===== src/rtl/ps2_direction_rx_pkg.sv =====
// Shared encodings for the PS/2 direction receiver and the snake game core:
// direction bus values, scan set 2 codes of interest, frame FSM states.
package ps2_direction_rx_pkg;

    localparam logic [2:0] DIR_RIGHT = 3'b000;
    localparam logic [2:0] DIR_DOWN  = 3'b001;
    localparam logic [2:0] DIR_LEFT  = 3'b010;
    localparam logic [2:0] DIR_UP    = 3'b011;
    localparam logic [2:0] DIR_STOP  = 3'b100;

    localparam logic [7:0] SC_EXT   = 8'hE0;
    localparam logic [7:0] SC_BRK   = 8'hF0;
    localparam logic [7:0] SC_RIGHT = 8'h74;
    localparam logic [7:0] SC_DOWN  = 8'h72;
    localparam logic [7:0] SC_LEFT  = 8'h6B;
    localparam logic [7:0] SC_UP    = 8'h75;
    localparam logic [7:0] SC_SPACE = 8'h29;

    typedef enum logic [1:0] {
        FR_IDLE,
        FR_DATA,
        FR_PARITY,
        FR_STOP
    } frame_state_t;

    // Two moving directions are opposite when they differ only in bit 1
    // (right/left, down/up); STOP is never opposite to anything.
    function automatic logic is_opposite(input logic [2:0] cur, input logic [2:0] req);
        return !cur[2] && !req[2] && ((cur[1:0] ^ req[1:0]) == 2'b10);
    endfunction

endpackage


===== src/rtl/ps2_direction_rx_if.sv =====
// Pin-side and game-side signals of the PS/2 direction receiver.
// master: keyboard/test side; slave: the receiver itself.
interface ps2_direction_rx_if;
    logic       SCL;
    logic       SDA;
    logic [2:0] direction;
    logic       key_valid;
    logic       frame_err;

    modport master (output SCL, output SDA,
                    input direction, input key_valid, input frame_err);
    modport slave  (input SCL, input SDA,
                    output direction, output key_valid, output frame_err);
endinterface


===== src/rtl/ps2_frame_rx.sv =====
// PS/2 device-to-host frame receiver: pin synchronisers, SCL falling-edge
// detect, start/data/parity/stop FSM and an inter-edge watchdog.
module ps2_frame_rx
    import ps2_direction_rx_pkg::*;
#(
    parameter int CLK_HZ      = 50_000_000,
    parameter int TIMEOUT_US  = 2000,
    parameter int SYNC_STAGES = 2
) (
    input  logic       clk,
    input  logic       rst_n,
    input  logic       scl,
    input  logic       sda,
    output logic [7:0] rx_byte,
    output logic       byte_valid,
    output logic       frame_err
);

    localparam int LIMIT = CLK_HZ / 1_000_000 * TIMEOUT_US;
    localparam int WD_W  = $clog2(LIMIT + 1);

    logic [SYNC_STAGES-1:0] scl_sync;
    logic [SYNC_STAGES-1:0] sda_sync;
    logic                   scl_prev;
    logic                   scl_s;
    logic                   sda_s;
    logic                   fall;

    frame_state_t           state;
    logic [2:0]             bit_cnt;
    logic                   par_ok;
    logic [WD_W-1:0]        wd_cnt;
    logic [7:0]             shreg;

    assign scl_s   = scl_sync[SYNC_STAGES-1];
    assign sda_s   = sda_sync[SYNC_STAGES-1];
    assign fall    = scl_prev && !scl_s;
    assign rx_byte = shreg;

    // Synchronise both pins; reset to the idle-high bus level so release
    // of reset never looks like a falling edge.
    always_ff @(posedge clk or negedge rst_n) begin
        if (!rst_n) begin
            scl_sync <= '1;
            sda_sync <= '1;
            scl_prev <= 1'b1;
        end else begin
            scl_sync <= {scl_sync[SYNC_STAGES-2:0], scl};
            sda_sync <= {sda_sync[SYNC_STAGES-2:0], sda};
            scl_prev <= scl_s;
        end
    end

    // Data shifter, LSB first; holds the completed byte while byte_valid pulses.
    always_ff @(posedge clk) begin
        if (fall && state == FR_DATA) begin
            shreg <= {sda_s, shreg[7:1]};
        end
    end

    // Frame FSM with watchdog; a timeout wins only when no edge arrives that cycle.
    always_ff @(posedge clk or negedge rst_n) begin
        if (!rst_n) begin
            state      <= FR_IDLE;
            bit_cnt    <= 3'd0;
            par_ok     <= 1'b0;
            wd_cnt     <= '0;
            byte_valid <= 1'b0;
            frame_err  <= 1'b0;
        end else begin
            byte_valid <= 1'b0;
            frame_err  <= 1'b0;
            if (state != FR_IDLE && !fall && wd_cnt == WD_W'(LIMIT - 1)) begin
                state     <= FR_IDLE;
                wd_cnt    <= '0;
                frame_err <= 1'b1;
            end else begin
                if (state == FR_IDLE || fall) begin
                    wd_cnt <= '0;
                end else begin
                    wd_cnt <= wd_cnt + 1'b1;
                end
                if (fall) begin
                    case (state)
                        FR_IDLE: begin
                            if (!sda_s) begin
                                state   <= FR_DATA;
                                bit_cnt <= 3'd0;
                            end
                        end
                        FR_DATA: begin
                            bit_cnt <= bit_cnt + 3'd1;
                            if (bit_cnt == 3'd7) begin
                                state <= FR_PARITY;
                            end
                        end
                        FR_PARITY: begin
                            par_ok <= ^{shreg, sda_s};
                            state  <= FR_STOP;
                        end
                        FR_STOP: begin
                            if (sda_s && par_ok) begin
                                byte_valid <= 1'b1;
                            end else begin
                                frame_err <= 1'b1;
                            end
                            state <= FR_IDLE;
                        end
                        default: state <= FR_IDLE;
                    endcase
                end
            end
        end
    end

endmodule


===== src/rtl/ps2_direction_rx.sv =====
// PS/2 arrow-key decoder for the snake game: receives frames, tracks the
// E0/F0 prefixes and drives the 3-bit direction bus with a key_valid strobe.
// Optional build macro PS2_REVERSE_BLOCK_EN: ignore makes that request the
// direct opposite of the current direction.
module ps2_direction_rx
    import ps2_direction_rx_pkg::*;
#(
    parameter int CLK_HZ      = 50_000_000,
    parameter int TIMEOUT_US  = 2000,
    parameter int SYNC_STAGES = 2
) (
    input  logic              clk,
    input  logic              rst_game,
    ps2_direction_rx_if.slave bus
);

    logic [7:0] rx_byte;
    logic       byte_valid;
    logic       frame_err;
    logic       ext;
    logic       brk;
    logic [2:0] dir_q;
    logic       kv_q;
    logic [2:0] req;
    logic       hit;
    logic       accept;

    ps2_frame_rx #(
        .CLK_HZ      (CLK_HZ),
        .TIMEOUT_US  (TIMEOUT_US),
        .SYNC_STAGES (SYNC_STAGES)
    ) u_frame (
        .clk        (clk),
        .rst_n      (rst_game),
        .scl        (bus.SCL),
        .sda        (bus.SDA),
        .rx_byte    (rx_byte),
        .byte_valid (byte_valid),
        .frame_err  (frame_err)
    );

    assign bus.direction = dir_q;
    assign bus.key_valid = kv_q;
    assign bus.frame_err = frame_err;

    // Map the current byte to a requested direction when it is a usable make.
    always_comb begin
        req = DIR_STOP;
        hit = 1'b0;
        if (!brk) begin
            if (ext) begin
                case (rx_byte)
                    SC_RIGHT: begin req = DIR_RIGHT; hit = 1'b1; end
                    SC_DOWN:  begin req = DIR_DOWN;  hit = 1'b1; end
                    SC_LEFT:  begin req = DIR_LEFT;  hit = 1'b1; end
                    SC_UP:    begin req = DIR_UP;    hit = 1'b1; end
                    default:  ;
                endcase
            end else if (rx_byte == SC_SPACE) begin
                req = DIR_STOP;
                hit = 1'b1;
            end
        end
    end

`ifdef PS2_REVERSE_BLOCK_EN
    assign accept = hit && !is_opposite(dir_q, req);
`else
    assign accept = hit;
`endif

    // Prefix tracking and direction register; prefixes clear on any other byte.
    always_ff @(posedge clk or negedge rst_game) begin
        if (!rst_game) begin
            dir_q <= DIR_STOP;
            kv_q  <= 1'b0;
            ext   <= 1'b0;
            brk   <= 1'b0;
        end else begin
            kv_q <= 1'b0;
            if (byte_valid) begin
                if (rx_byte == SC_EXT) begin
                    ext <= 1'b1;
                end else if (rx_byte == SC_BRK) begin
                    brk <= 1'b1;
                end else begin
                    ext <= 1'b0;
                    brk <= 1'b0;
                    if (accept) begin
                        dir_q <= req;
                        kv_q  <= 1'b1;
                    end
                end
            end
        end
    end

endmodule

===== src/flat_wrapper.sv =====
// flat-port wrapper written by rule: the top's interface ports become plain ports
module ps2_direction_rx_flat import ps2_direction_rx_pkg::*;
#(
    parameter int CLK_HZ      = 50_000_000,
    parameter int TIMEOUT_US  = 2000,
    parameter int SYNC_STAGES = 2
)
  (clk, rst_game, bus_SCL, bus_SDA, bus_direction, bus_key_valid, bus_frame_err);
  ps2_direction_rx_if bus_i ();
  input  logic clk;
  input  logic rst_game;
  input wire logic [$bits(bus_i.SCL)-1:0] bus_SCL;
  input wire logic [$bits(bus_i.SDA)-1:0] bus_SDA;
  output wire logic [$bits(bus_i.direction)-1:0] bus_direction;
  output wire logic [$bits(bus_i.key_valid)-1:0] bus_key_valid;
  output wire logic [$bits(bus_i.frame_err)-1:0] bus_frame_err;
  assign bus_i.SCL = bus_SCL;
  assign bus_i.SDA = bus_SDA;
  assign bus_direction = bus_i.direction;
  assign bus_key_valid = bus_i.key_valid;
  assign bus_frame_err = bus_i.frame_err;
  ps2_direction_rx #(.CLK_HZ(CLK_HZ), .TIMEOUT_US(TIMEOUT_US), .SYNC_STAGES(SYNC_STAGES)) u_core (.clk(clk), .rst_game(rst_game), .bus(bus_i));
endmodule

===== config.mk =====
export PLATFORM = ihp-sg13g2
export DESIGN_NAME = ps2_direction_rx_flat
export DESIGN_NICKNAME = d
export VERILOG_FILES = /design/src/rtl/ps2_direction_rx_pkg.sv /design/src/rtl/ps2_direction_rx_if.sv /design/src/rtl/ps2_frame_rx.sv /design/src/rtl/ps2_direction_rx.sv /design/src/flat_wrapper.sv
export SDC_FILE = /design/constraint.sdc
export NUM_CORES = 1
export LEC_CHECK = 0
export BUFFER_PORTS_ARGS = -buffer_cell sg13g2_buf_2
export CAP_MARGIN = 20
export CELL_PAD_IN_SITES_DETAIL_PLACEMENT = 0
export CELL_PAD_IN_SITES_GLOBAL_PLACEMENT = 2
export CORE_ASPECT_RATIO = 0.6
export CORE_MARGIN = 22
export CORE_UTILIZATION = 42
export DETAILED_ROUTE_END_ITERATION = 10
export PLACE_DENSITY_LB_ADDON = 0.12
export SLEW_MARGIN = 20
export SYNTH_ARGS = -nofsm -noshare
export SYNTH_HDL_FRONTEND = slang
export SYNTH_SLANG_ARGS = --single-unit

===== constraint.sdc =====
create_clock -name clk -period 1.4 [get_ports clk]
set_input_delay 0.14 -clock clk [delete_from_list [all_inputs] [get_ports clk]]
set_output_delay 0.14 -clock clk [all_outputs]
set_load 0.02 [all_outputs]

Word level (Yosys, flattened, before mapping)
Index checks and enable logic that the tools add are counted.
{"block": "word_totals", "out_inout_bits": 5, "reg_bits": 44}
{"block": "op_classes", "n_addsub": 2, "n_eq_ne": 16, "reduce_logical": 20, "bitwise_logic": 3, "n_mux": 31}
{"op": "17-bit 2-to-1 mux", "n": 2}
{"op": "8-bit by 7-bit equality test with 1-bit output, second input constant", "n": 4}
{"op": "1-bit 2-to-1 mux", "n": 19}
{"op": "17-bit by 1-bit adder with 17-bit output, second input constant", "n": 1}
{"op": "17-bit equality test, second input constant", "n": 1}
{"op": "8-bit equality test, second input constant", "n": 2}
{"op": "3-bit case mux with 4 select lines", "n": 1}
{"op": "3-bit 2-to-1 mux", "n": 3}
{"op": "9-bit parity", "n": 1}
{"op": "8-bit by 6-bit equality test with 1-bit output, second input constant", "n": 1}
{"op": "2-bit 2-to-1 mux", "n": 4}
{"op": "2-bit case mux with 4 select lines", "n": 1}
{"op": "4-bit AND reduction", "n": 2}
{"op": "3-bit case mux with 2 select lines", "n": 1}
{"op": "3-bit AND reduction", "n": 2}
{"op": "2-bit nonzero test", "n": 3}
{"op": "1-bit logical AND", "n": 5}
{"op": "2-bit equality test, second input constant", "n": 2}
{"op": "2-bit AND reduction", "n": 2}
{"op": "4-bit OR reduction", "n": 1}
{"op": "3-bit by 1-bit adder with 3-bit output, second input constant", "n": 1}
{"op": "3-bit equality test, second input constant", "n": 1}
{"op": "3-bit by 1-bit != test with 1-bit output, second input constant", "n": 1}
{"op": "3-bit != test, second input constant", "n": 1}
{"op": "other kinds (7)", "n": 10}

Logic depth before layout (Yosys ltp)
Gate-level depths: netlist of the first run.
{"block": "depth", "depth_word": 9, "depth_mapped": 6}

Cells and area by module
A second synthesis of the first run with hierarchy kept.
{"block": "hier_totals", "hier_cells": 212, "hier_area_um2": 3911.7}
{"mod": "ps2_frame_rx", "instances": 1, "area_per_inst_um2": 3129.7, "cells_per_inst": 160}
{"mod": "ps2_direction_rx", "instances": 1, "area_per_inst_um2": 782.0, "cells_per_inst": 52}

Least setup slack after synthesis of the first run
Ideal clock, no wire load.
{"block": "synth_path", "path_type": "flip-flop to flip-flop", "from": "register u_core.u_frame.wd_cnt[0]", "to": "register u_core.u_frame.wd_cnt[16]", "path_buffers": 0, "period_less_slack_ns": 1.175, "required_ns": 1.280, "stages_incl_launch_ff": 6, "slack_ns": 0.225, "setup_time_ns": 0.120, "t_arrival_ns": 1.055, "cell_sequence": "dfrbpq_1 nand4_1 nor4_2 nand4_1 xor2_1 nor2_2"}
{"block": "synth_between", "elab_chain_len": 3, "elab_cells_between_ends": 5, "classes_between": "1 x add/sub; 1 x eq/ne; 2 x mux; 1 x reduce/logical"}
{"element": "from (decl)", "line_no": "ps2_frame_rx.sv:32", "source": "logic [WD_W-1:0] wd_cnt;"}
{"element": "from (signal assigned)", "line_no": "ps2_frame_rx.sv:81", "source": "wd_cnt <= wd_cnt + 1'b1;"}
{"element": "17-bit by 1-bit adder with 17-bit output / 17-bit equality test (equally long branches)", "line_no": "ps2_frame_rx.sv:81, ps2_frame_rx.sv:73"}
{"element": "17-bit 2-to-1 mux / 1-bit logical AND (equally long branches)", "line_no": "ps2_frame_rx.sv:78, ps2_frame_rx.sv:73"}
{"element": "17-bit 2-to-1 mux *", "line_no": "ps2_frame_rx.sv:73", "source": "if (state != FR_IDLE && !fall && wd_cnt == WD_W'(LIMIT - 1)) begin"}
Mark *: on every way between the ends. The rest lies on a longest branch, timed or not.
A chain may end at the register's enable or synchronous reset.

Worst setup path after layout of the first run
{"block": "layout_path", "from": "register u_core.u_frame.wd_cnt[0]", "to": "register u_core.u_frame.wd_cnt[7]"}
The elaborated chain is that of the path after synthesis.

==> metrics.md, run 1 <==
| Metric | Value |
|---|---|
| Final net count | `~260` |
| I/O Pins | `9` |
| Antenna viol nets, final | `0` |
| Pleak | `309 nW` |
| Post-Syn Instances | `between 200 and 250` |
| Pin count of the biggest net entering global routing | `9` |
| Count leader, synth | `dfrbpq_1` |
| WL Metal4 | `between 15 and 20 um` |
| CTS max path bufs | `2` |
| Chip Width | `168 um` |
| Die Area | `approximately 0.020 mm^2` |
| Hold Violations, Final | `0` |
| Initial antenna violation count | `0` |
| Worst slew pin tran | `between 200 and 250 ps` |
| Routed wl Metal3 | `2870 um` |
| Synth unique cells | `29` |
| Area growth syn-to-layout | `9.76%` |
| Min cycle time layout | `1200 ps` |
| Cell Area, Synth | `about 0.0038 mm^2` |
| Finish-stage setup viols | `0` |
| Largest cells by area after synthesis | `dfrbpq_1, nor2_1, xor2_1, xnor2_1, mux2_1` |
| Non-filler instance count after layout | `approximately 250` |
| Leading area contributor after synthesis | `dfrbpq_1` |
| CP Data Arrival Time | `1310 ps` |
| Critical Path Start Type | `flop` |
| Ratio of cells with drive above 1 in the final layout | `about 8.7%` |
| CTS Sinks | `between 40 and 50` |
| Layout filler cell count | `between 500 and 600` |
| WP data required | `between 1500 and 2000 ps` |
| Avg Vias per Cell | `approximately 5.9` |
| Total track usage | `under 10%` |
| Routed length per placed instance | `roughly 22 um` |
| Via count | `1486` |
| TNS Setup | `0 ps` |
| Clock skew | `~5.5 ps` |
| CTS clk-pin slew, worst paths | `around 40 ps` |
| Max Slew Vio Count | `0` |
| Vias in the first global route | `approximately 1600` |
| Metal2 wire length | `around 2600 um` |
| Core Region | `a little under 0.009 mm^2` |
| Critical path fanouts, max | `6` |
| CTS tree | `done` |
| Post-synth top cells | `dfrbpq_1, nor2_1, nand2_1` |
| Synthesized area per cell | `roughly 18 um^2` |
| Grt total ovfl | `0` |
| # Taps | `0` |
| Cts bufs inserted | `9` |
| Register bit total from synthesis | `between 40 and 50` |
| Inserted Diodes | `0` |
| CTS resizes | `0` |
| IO Port Bufs | `8` |
| Unrepaired setup endpoints after global routing | `no` |
| Clock Latency Late Sink | `between 200 and 250 ps` |
| Dpl cells | `between 200 and 250` |
| Initial DRT Pass Iterations | `3` |
| Seq/Total Area, Yosys | `a little under three fifths` |
| Tcrit/Tclk final | `85.5%` |
| Max-fanout violation count | `0` |
| Power per cell area | `roughly 770 mW/mm^2` |
| Initial Utilization | `43.4%` |
| Synth warn | `1` |
| Tot Pwr | `between 3 and 4 mW` |
| Routed Wire Length | `around 5500 um` |
| Post-synth top area share | `approximately 56%` |
| Worst Hold Class | `in -> async` |
| Status | `finished clean` |
| MaxCap Viol Count | `0` |
| Crit path capture type | `flop` |
| DRC | `0` |
| Chip height | `between 100 and 150 um` |
| CTS root buf | `buf_4` |
| VDD IR max | `~6.6 mV` |
| H-tree levels | `3` |
| CP Class | `reg -> reg` |
| RD Place Congestion | `0.482` |
| Top_reg_cell synth | `dfrbpq_1` |
| Util after Layout | `between 40% and 50%` |
| Relative slew slack | `between 90% and 100%` |
| DRC violation total after the first TritonRoute iteration | `48` |
| Row count | `19` |
| Fin Hold WS | `around 120 ps` |
| Max Freq | `roughly 840 MHz` |
| Post-DP HPWL | `between 4000 and 5000 um` |
| First-pass GRT wire length | `9250 um` |
==> final cells by class <==
| cell class | instances | area, um^2 | share of cell area [%] |
|---|---|---|---|
| inverter | 10 | 54.4 | 1.29 |
| timing repair buffer | 26 | 225 | 5.33 |
| sequential | 44 | 2160 | 51.1 |
| clock inverter | 4 | 21.8 | 0.516 |
| clock buffer | 9 | 131 | 3.09 |
| tie | 8 | 58.1 | 1.38 |
| multi-input combinational | 153 | 1580 | 37.3 |
==> metal layers <==
layer | share of wire (%) | vias to the layer above | global-route usage [%]
Metal1 | - | 818 | -
Metal2 | 47 | 664 | 9.18
Metal4 | 0.33 | 0 | 0
Metal5 | 0 | - | 0
Metal3 | 52 | 4 | 7.67
==> report_power, final <==
| part | internal (mW) | total, mW | switching (mW) |
|---|---|---|---|
| combinational | 0.301 | 0.587 | 0.286 |
| sequential | 1.98 | 2.15 | 0.174 |
| clock | 0.244 | 0.521 | 0.276 |
| total | 2.52 | 3.26 | 0.736 |
==> state kept, by name (all words and copies together) (netlist names) <==
signal	count
u_core.brk	1
u_core.bus.key_valid	1
u_core.u_frame.bit_cnt	3
u_core.u_frame.par_ok	1
u_core.bus.direction	3
u_core.u_frame.sda_sync	2
u_core.u_frame.scl_sync	2
u_core.u_frame.byte_valid	1
u_core.ext	1
u_core.u_frame.scl_prev	1
u_core.u_frame.frame_err	1
u_core.u_frame.state	2
u_core.u_frame.rx_byte	8
u_core.u_frame.wd_cnt	17
==> critical path: stages, from the launching register on <==
cell      delay [ps]
dfrbpq_1         240
nand4_1          220
or2_2            190
nor3_1           170
or2_1            190
nor2_1            60
==> worst paths after layout <==
kind / slack [ps] / cells after the start / end / from
setup / recovery: 200 / 5 / u_core.u_frame.wd_cnt[7] / u_core.u_frame.wd_cnt[0]
hold / removal: 120 / 1 / u_core.u_frame.wd_cnt[3] / rst_game
setup reg to reg: 200 / 5 / u_core.u_frame.wd_cnt[7] / u_core.u_frame.wd_cnt[0]
hold reg to reg: 200 / 0 / u_core.u_frame.sda_sync[1] / u_core.u_frame.sda_sync[0]
max in group asynchronous: 870 / 3 / u_core.u_frame.wd_cnt[16] / rst_game
min in group clk: 200 / 0 / u_core.u_frame.sda_sync[1] / u_core.u_frame.sda_sync[0]
==> logic make-up (layout without fill, tap and decap cells) <==
group / count (synthesis) / in the layout / share of synthesized area (%)
flops: 44 / 44 / 56.0
buf+inv: 17 / 49 / 2.78
other cells: 1 / 8 / 0.189
simple gates: 97 / 97 / 22.2
xor+xnor: 24 / 24 / 9.06
compound gates: 25 / 25 / 6.41
mux: 7 / 7 / 3.30
==> layout by cell type (no fill, tap or decap), types with 4 or more instances in the layout <==
cell type / netlist / routed
nand2_1: 17 / 17
nor2b_1: 8 / 8
nor2_1: 28 / 28
a21oi_1: 5 / 5
tiehi: 1 / 8
xor2_1: 13 / 13
nor4_1: 4 / 4
nand4_1: 5 / 5
buf_1: 6 / 14
buf_4: 0 / 9
nand3_1: 9 / 9
a22oi_1: 5 / 5
nand2b_1: 8 / 8
mux2_1: 7 / 7
o21ai_1: 12 / 12
and2_1: 4 / 4
inv_1: 10 / 14
xnor2_1: 11 / 11
buf_2: 1 / 10
dfrbpq_1: 44 / 44
==> per-stage QoR <==
step | setup WS (ps) | area (um^2)
after global placement | 256 | 4040
final | 203 | 4220
after global routing | 60.7 | 4220
after CTS | 199 | 4220
after detailed placement | 211 | 4040
after floorplan | 225 | 3900
==> timing repair <==
item                      in CTS  in global routing
setup buffers                  0                  0
hold endpoints to repair       2                  0
hold buffers                   2                  0
Power figures use the tool's default switching activity.
==> run 2, diff against run 1 <==
--- a/config.mk
+++ b/config.mk
@@ -13,6 +13,7 @@
 export CORE_MARGIN = 22
 export CORE_UTILIZATION = 42
 export DETAILED_ROUTE_END_ITERATION = 10
+export GPL_TIMING_DRIVEN = 0
 export PLACE_DENSITY_LB_ADDON = 0.12
 export SLEW_MARGIN = 20
 export SYNTH_ARGS = -nofsm -noshare
==> metrics.md, run 2 (synthesized netlist as in run 1, its figures left out) <==
| Metric | Value |
|---|---|
| Status | `finished clean` |
| Setup ws final | `around 160 ps` |
| Grt total ovfl | `0` |
| DRC | `0` |
| IO Port Bufs | `8` |
| H-tree levels | `3` |
| # Taps | `0` |
| Inserted Diodes | `0` |
| DP Worst Slack | `-56.7 ps` |
| Max Freq | `about 810 MHz` |
| Fin Hold WS | `between 150 and 200 ps` |
| Worst Hold Class | `reg -> reg` |
| Via count | `roughly 1500` |
| CP Data Arrival Time | `1350 ps` |
| Hold Violations, Final | `0` |
| Worst reg2reg path depth | `7` |
| Max-fanout violation count | `0` |
| CTS clk-pin slew, worst paths | `50 ps` |
| TNS Setup | `0 ps` |
| Avg Vias per Cell | `between 5 and 6` |
| I/O Pins | `9` |
| Row count | `19` |
| Clock skew | `~4.1 ps` |
| Biggest register | `u_core.u_frame.wd_cnt` |
| Util after Layout | `48.2%` |
| Initial antenna violation count | `0` |
| CTS Sinks | `44` |
| Routed Wire Length | `5890 um` |
| Most frequent cells in the layout | `dfrbpq_1, nor2_1, buf_1, nand2_1, inv_1` |
| Unrepaired setup endpoints after global routing | `no` |
| Pin count of the biggest net entering global routing | `9` |
| Most common cell after layout, fill and taps aside | `dfrbpq_1` |
| Crit. Startpoint | `u_core.u_frame.state[1]` |
| Min cycle time layout | `roughly 1200 ps` |
| RD Place Congestion | `around 0.48` |
| Largest register FFs | `17` |
| Clock Latency Late Sink | `230 ps` |
| First-pass GRT wire length | `a little under 10000 um` |
| Layout filler cell count | `~510` |
| DRC violation total after the first TritonRoute iteration | `73` |
| Hold wc startpoint | `u_core.u_frame.sda_sync[0]` |
| Critical path fanouts, max | `8` |
| CP Class | `reg -> reg` |
| VDD IR max | `roughly 5.6 mV` |
| Chip Width | `between 150 and 200 um` |
| Routed length per placed instance | `between 20 and 25 um` |
| Critical Path Start Type | `flop` |
| Ratio of cells with drive above 1 in the final layout | `between 8 and 9%` |
| WL Metal4 | `between 40 and 50 um` |
| Worst slew pin tran | `~250 ps` |
| Area growth syn-to-layout | `11.1%` |
| Core Region | `between 0.008 and 0.009 mm^2` |
| Tot Pwr | `approximately 3.3 mW` |
| Crit path capture type | `flop` |
| WP data required | `between 1500 and 2000 ps` |
| Hold Path Stages | `0` |
| Final net count | `roughly 260` |
| Tcrit/Tclk final | `slightly below 90%` |
| CTS resizes | `0` |
| Worst r2r src | `u_core.u_frame.state[1]` |
| Metal2 wire length | `approximately 2800 um` |
| Initial DRT Pass Iterations | `4` |
| Power per cell area | `approximately 770 mW/mm^2` |
| CTS tree | `done` |
| Total track usage | `between 4 and 5%` |
| Cts bufs inserted | `9` |
| Routed wl Metal3 | `approximately 3000 um` |
| CTS root buf | `buf_4` |
| Chip height | `around 120 um` |
| Max Slew Vio Count | `0` |
| Initial Utilization | `roughly 43%` |
| Die Area | `a little under 0.02 mm^2` |
| MaxCap Viol Count | `0` |
| Relative slew slack | `between 90% and 100%` |
| CTS max path bufs | `2` |
| Vias in the first global route | `1679` |
| Post-DP HPWL | `around 4400 um` |
| Pleak | `306 nW` |
| Antenna viol nets, final | `0` |
| Finish-stage setup viols | `0` |
==> run 2: where the power goes <==
part           switching (mW)  internal [mW]  total, mW
sequential              0.138           1.98       2.11
clock                   0.283          0.245      0.528
combinational           0.346          0.322      0.668
==> run 2: through the flow <==
step	instances	cell area [um^2]
after CTS	257	4230
after detailed placement	242	4060
after global placement	230	3970
after floorplan	222	3900
after global routing	260	4270
final	260	4270
==> run 2: path summary, 6_finish.rpt <==
kind	end	slack, ps
max in group asynchronous	u_core.u_frame.bit_cnt[0]	610
max reg2reg	u_core.u_frame.rx_byte[2]	160
min in group asynchronous	u_core.u_frame.wd_cnt[7]	220
min reg2reg	u_core.u_frame.sda_sync[1]	200
min	u_core.u_frame.sda_sync[1]	200
max	u_core.u_frame.rx_byte[2]	160
==> run 2: metal layers <==
layer / GRT usage [%] / vias to the layer above / share of wire (%)
Metal1: - / 834 / -
Metal2: 10.3 / 697 / 48
Metal3: 7.86 / 9 / 51
Metal4: 0 / 0 / 0.82
Metal5: 0 / - / 0
==> run 2: critical path, cell delays in order (launching register included) <==
cell and delay [ps]:
dfrbpq_1 170, buf_1 80, buf_1 160, nor2_1 100, nand2_1 60, buf_1 130, buf_1 210, mux2_1 200
==> run 2: final cells by class <==
cell class	instances	area, um^2	area share (%)
sequential	44	2160	50.4
tie	8	58.1	1.36
timing repair buffer	25	223	5.22
multi-input combinational	153	1580	36.9
inverter	10	54.4	1.27
buffer	7	52.6	1.23
clock buffer	9	131	3.06
clock inverter	4	21.8	0.510
==> run 2: timing repair <==
item | 4_1_cts | 5_1_grt
hold buffers | 1 | 1
endpoints found under the setup margin | 5 | 9
setup buffers | 1 | 2
pin swaps | 1 | 1
hold endpoints to repair | 1 | 1
